==> src/rtl/seq_bin_to_bcd.sv <==
// Sequential binary-to-BCD converter (shift-and-add-3, one bit per clock) with
// valid/ready handshakes, sticky overflow with 9s saturation and a leading-zero blank mask.
module seq_bin_to_bcd #(
    parameter int BIN_W  = 9,
    parameter int DIGITS = 3
) (
    input  logic                clk,
    input  logic                rst,
    input  logic                in_valid,
    output logic                in_ready,
    input  logic [BIN_W-1:0]    in_bin,
    output logic                out_valid,
    input  logic                out_ready,
    output logic [4*DIGITS-1:0] out_bcd,
    output logic [DIGITS-1:0]   out_blank,
    output logic                overflow
);
    localparam int BCD_W = 4 * DIGITS;
    localparam int CNT_W = $clog2(BIN_W + 1);
    localparam logic [BCD_W-1:0] ALL_NINES = {DIGITS{4'h9}};

    typedef enum logic [1:0] {IDLE, SHIFT, DONE} state_t;

    state_t             state_reg, state_next;
    logic [BIN_W-1:0]   shreg_reg;
    logic [BCD_W-1:0]   bcd_reg;
    logic               ovf_reg;
    logic [CNT_W-1:0]   cnt_reg;

    logic [BCD_W-1:0]   adj;
    logic [BCD_W-1:0]   bcd_next;
    logic               ovf_next;
    logic [DIGITS-1:0]  blank_next;
    logic               last_step;

    // Per-digit add-3 correction and leading-zero detection on the post-shift value
    for (genvar gi = 0; gi < DIGITS; gi++) begin : g_digit
        assign adj[4*gi +: 4] = (bcd_reg[4*gi +: 4] >= 4'd5) ? bcd_reg[4*gi +: 4] + 4'd3
                                                             : bcd_reg[4*gi +: 4];
        if (gi == 0) begin : g_units
            assign blank_next[gi] = 1'b0;
        end else begin : g_upper
            assign blank_next[gi] = ~|bcd_next[BCD_W-1:4*gi];
        end
    end

    assign bcd_next  = {adj[BCD_W-2:0], shreg_reg[BIN_W-1]};
    // Anything shifted out of the top digit means the value needs more digits than we have
    assign ovf_next  = ovf_reg | adj[BCD_W-1];
    assign last_step = (cnt_reg == CNT_W'(1));

    always_ff @(posedge clk or posedge rst) begin
        if (rst) begin
            state_reg <= IDLE;
        end else begin
            state_reg <= state_next;
        end
    end

    always_comb begin
        state_next = state_reg;
        in_ready   = 1'b0;
        out_valid  = 1'b0;
        case (state_reg)
            IDLE: begin
                in_ready = 1'b1;
                if (in_valid) state_next = SHIFT;
            end
            SHIFT: begin
                if (last_step) state_next = DONE;
            end
            DONE: begin
                out_valid = 1'b1;
                if (out_ready) state_next = IDLE;
            end
            default: state_next = IDLE;
        endcase
    end

    always_ff @(posedge clk or posedge rst) begin
        if (rst) begin
            shreg_reg <= '0;
            bcd_reg   <= '0;
            ovf_reg   <= 1'b0;
            cnt_reg   <= '0;
            out_bcd   <= '0;
            out_blank <= '0;
            overflow  <= 1'b0;
        end else begin
            case (state_reg)
                IDLE: begin
                    if (in_valid) begin
                        shreg_reg <= in_bin;
                        bcd_reg   <= '0;
                        ovf_reg   <= 1'b0;
                        cnt_reg   <= CNT_W'(BIN_W);
                    end
                end
                SHIFT: begin
                    shreg_reg <= shreg_reg << 1;
                    bcd_reg   <= bcd_next;
                    ovf_reg   <= ovf_next;
                    cnt_reg   <= cnt_reg - CNT_W'(1);
                    if (last_step) begin
                        out_bcd   <= ovf_next ? ALL_NINES : bcd_next;
                        out_blank <= ovf_next ? '0 : blank_next;
                        overflow  <= ovf_next;
                    end
                end
                default: ;
            endcase
        end
    end
endmodule

==> config.mk <==
export PLATFORM = asap7
export DESIGN_NAME = seq_bin_to_bcd
export DESIGN_NICKNAME = d
export VERILOG_FILES = /design/src/rtl/seq_bin_to_bcd.sv
export SDC_FILE = /design/constraint.sdc
export NUM_CORES = 1
export LEC_CHECK = 0
export BUFFER_PORTS_ARGS = -buffer_cell BUFx2_ASAP7_75t_R
export CAP_MARGIN = 10
export CORE_MARGIN = 1
export CORE_UTILIZATION = 45
export CORNER = WC
export DETAILED_ROUTE_END_ITERATION = 6
export PLACE_DENSITY = 0.77
export SYNTH_ARGS = -nofsm -noshare
export SYNTH_HDL_FRONTEND = slang
export SYNTH_SLANG_ARGS = --single-unit
==> constraint.sdc <==
# times in ps, capacitances in fF
create_clock -name clk -period 770 [get_ports clk]
set_clock_uncertainty 15 [all_clocks]
set_input_delay 154 -clock clk [delete_from_list [all_inputs] [get_ports clk]]
set_output_delay 154 -clock clk [all_outputs]
set_load 2 [all_outputs]
==> metrics.md <==
| Metric | Value |
|---|---|
| Clk slew on worst S/H paths | 56 ps |
| Fraction of the mapped netlist area in simple logic gates | 0.151 |
| Critical Path End Type | output port |
| Buf+Inv Stages, Crit Path | 1 |
| Min Tclk post-route | 506 ps |
| Sequential area share after synthesis | 0.492 |
| Nets | 297 |
| Yosys Warn Count | 1 |
| Hold Vio Cnt, Final | 0 |
| CP Cell Sequence | AND2x2 -> BUFx2 |
| Die area | 112 µm² |
| Drt initial violations | 62 |
| CTS Buf Count | 5 |
| Post-cts resize count | 0 |
| CP Class | flip-flop to output port |
| Tot Pwr | 0.269 mW |
| First-pass GRT wire length | 900 µm |
| Total GRT Usage | 0.0627 |
| CTS tree | built |
| Initial Util | 0.464 |
| Setup TNS | 0 ps |
| Ant diodes | 0 |
| Adder-cell share of the synthesized area | 0 |
| Area growth from synthesis to layout | 15.4% |
| Max Clock Freq | 1.98 GHz |
| Maximum buffer depth of the clock tree | 2 |
| Max Slew Vio Count | 0 |
| Leak Pwr | 328 nW |
| Die Span Y | 10.6 µm |
| I/O pins | 31 |
| Fill count | 425 |
| Clk sinks | 43 |
| DRC Markers | 0 |
| Status | finished, final reports clean |
| Setup bufs post-CTS | 0 |
| Startpoint Class | flip-flop |
| Port Buffers | 29 |
| Total core area | 71.4 µm² |
| Worst-Margin Slew | 204 ps |
| Compound-Gate Fraction of Synth Area | 0.250 |
| Total number of vias | 2140 |
| Synth Area per Inst | 0.149 µm² |
| Vias in the first global route | 1961 |
| PD cells | 7040 mW/mm² |
| Yosys cell types | 31 |
| RSZ-0062 raised after global routing | false |
| Final period utilization | 0.657 |
| CP max-delay cell | DFFASRHQNx1 |
| Gr ovfl total | 0 |
| Cts hold-fix bufs | 0 |
| Die W | 10.6 µm |
| WL/cell | 1.57 µm |
| Largest stage delay, worst path | 161 ps |
| Synthesized area | 33.1 µm² |
| Antenna Violating Nets Remaining | 0 |
| H-tree depth | 2 |
| Combinational family with the most area after synthesis | compound AO/OA/AOI/OAI gates |
| Data arrival, critical path | 337 ps |
| XOR/XNOR Fraction of Synth Area | 0.0198 |
| CTS Root Cell | BUFx2 |
| Pre-CTS WS | 310 ps |
| GP Congestion | 0.509 |
| First-pass detailed-route iteration total | 4 |
| Hpwl dp | 401 µm |
| Max_slew headroom | 0.361 |
| Routed vias/inst | 6.18 |
| Hold Crit Depth | 1 |
| Delay-heaviest family, CP | flip-flops |
| Req. time, crit path | 601 ps |
| Reg area | 16.3 µm² |
| VDD IR-drop max | 1830 µV |
| Multi-input logic area | 14.0 µm² |
| FP Rows | 31 |
| Post-Syn Instances | 222 |
| Clock latency on the worst-skew pair | 81 ps |
| Maximum Capacitance Violations | 0 |
| Worst setup margin | 264 ps |
| Largest net degree at the start of global routing | 27 |
| Crit-path max FO | 12 |
| Most frequent cells in the layout | DFFASRHQNx1, TIEHIx1, BUFx2, INVx1, NAND2x1 |
| Flops & latches, synth | 43 |
| Hold Path Class | flip-flop to flip-flop |
| R2R depth | 4 |
| Setup violators final | 0 |
| Total wire length | 543 µm |
| Worst path depth | 2 |
| Fraction of layout cells with a size suffix above 1 | 0.254 |
[through the flow]
step,hold slack (ps),area (µm²),std cells,util
after global routing,68.1,38.2,346,0.535
after floorplan,64.0,35.0,264,-
after detailed placement,67.7,37.5,339,0.525
after CTS,66.0,38.2,346,0.535
final,64.6,38.2,346,0.535
after global placement,66.6,37.5,339,0.525
[Yosys cell counts (all sizes together)]
master / number / area [µm²]
AND2: 6 / 0.525
AND3: 11 / 0.962
AND4: 3 / 0.321
AO21: 17 / 1.50
AO32: 4 / 0.467
AOI21: 16 / 1.87
BUF: 17 / 1.50
DFFASRHQN: 43 / 16.3
INV: 29 / 1.28
NAND2: 18 / 1.63
NAND3: 3 / 0.481
NOR2: 3 / 0.262
OA21: 8 / 0.816
OA211: 11 / 1.28
OAI21: 9 / 1.05
OAI22: 9 / 1.31
OR2: 2 / 0.175
OR3: 5 / 0.437
OR4: 1 / 0.102
OR5: 1 / 0.117
TIEHI: 1 / 0.0437
TIELO: 1 / 0.0437
XNOR2: 4 / 0.656
[layout make-up]
type / instances / area share
flip-flops and latches: 43 / 0.426
tie cells: 44 / 0.0503
clock buffers: 7 / 0.0195
inverters: 29 / 0.0339
repair buffers: 30 / 0.0572
multi-input cells: 131 / 0.365
well taps: 62 / 0.0473
[cells by family after synthesis]
logic type | after synthesis
AO/OA/AOI/OAI | 74
XOR/XNOR | 4
other | 2
buffers and inverters | 46
flip-flops | 43
AND/OR/NAND/NOR | 53
[power by group]
part           internal, mW  total (mW)  switching [mW]  leakage, nW
Clock                0.0129      0.0282          0.0154         12.3
Combinational        0.0640       0.135          0.0704          217
Sequential           0.0815       0.106          0.0248         98.6
[layer usage]
layer | global-route usage | wire length (µm) | up-vias
M2 | 0.136 | 201 | 1180
M1 | - | - | 826
M5 | 0.0179 | 13 | 0
M6 | 0 | 0 | 0
M3 | 0.124 | 265 | 120
M7 | 0 | 0 | -
M4 | 0.0285 | 62 | 14
[path summary, 6_finish.rpt]
path	startpoint	end	slack (ps)
min reg2reg	out_bcd[1]	out_bcd[1]	65
min	out_bcd[1]	out_bcd[1]	65
max	state_reg[1]	in_ready	264
max reg2reg	state_reg[1]	out_blank[1]	303
min in group asynchronous	rst	shreg_reg[4]	73
max in group asynchronous	rst	out_bcd[8]	505
Note: power is estimated with default switching activity, not from simulation.
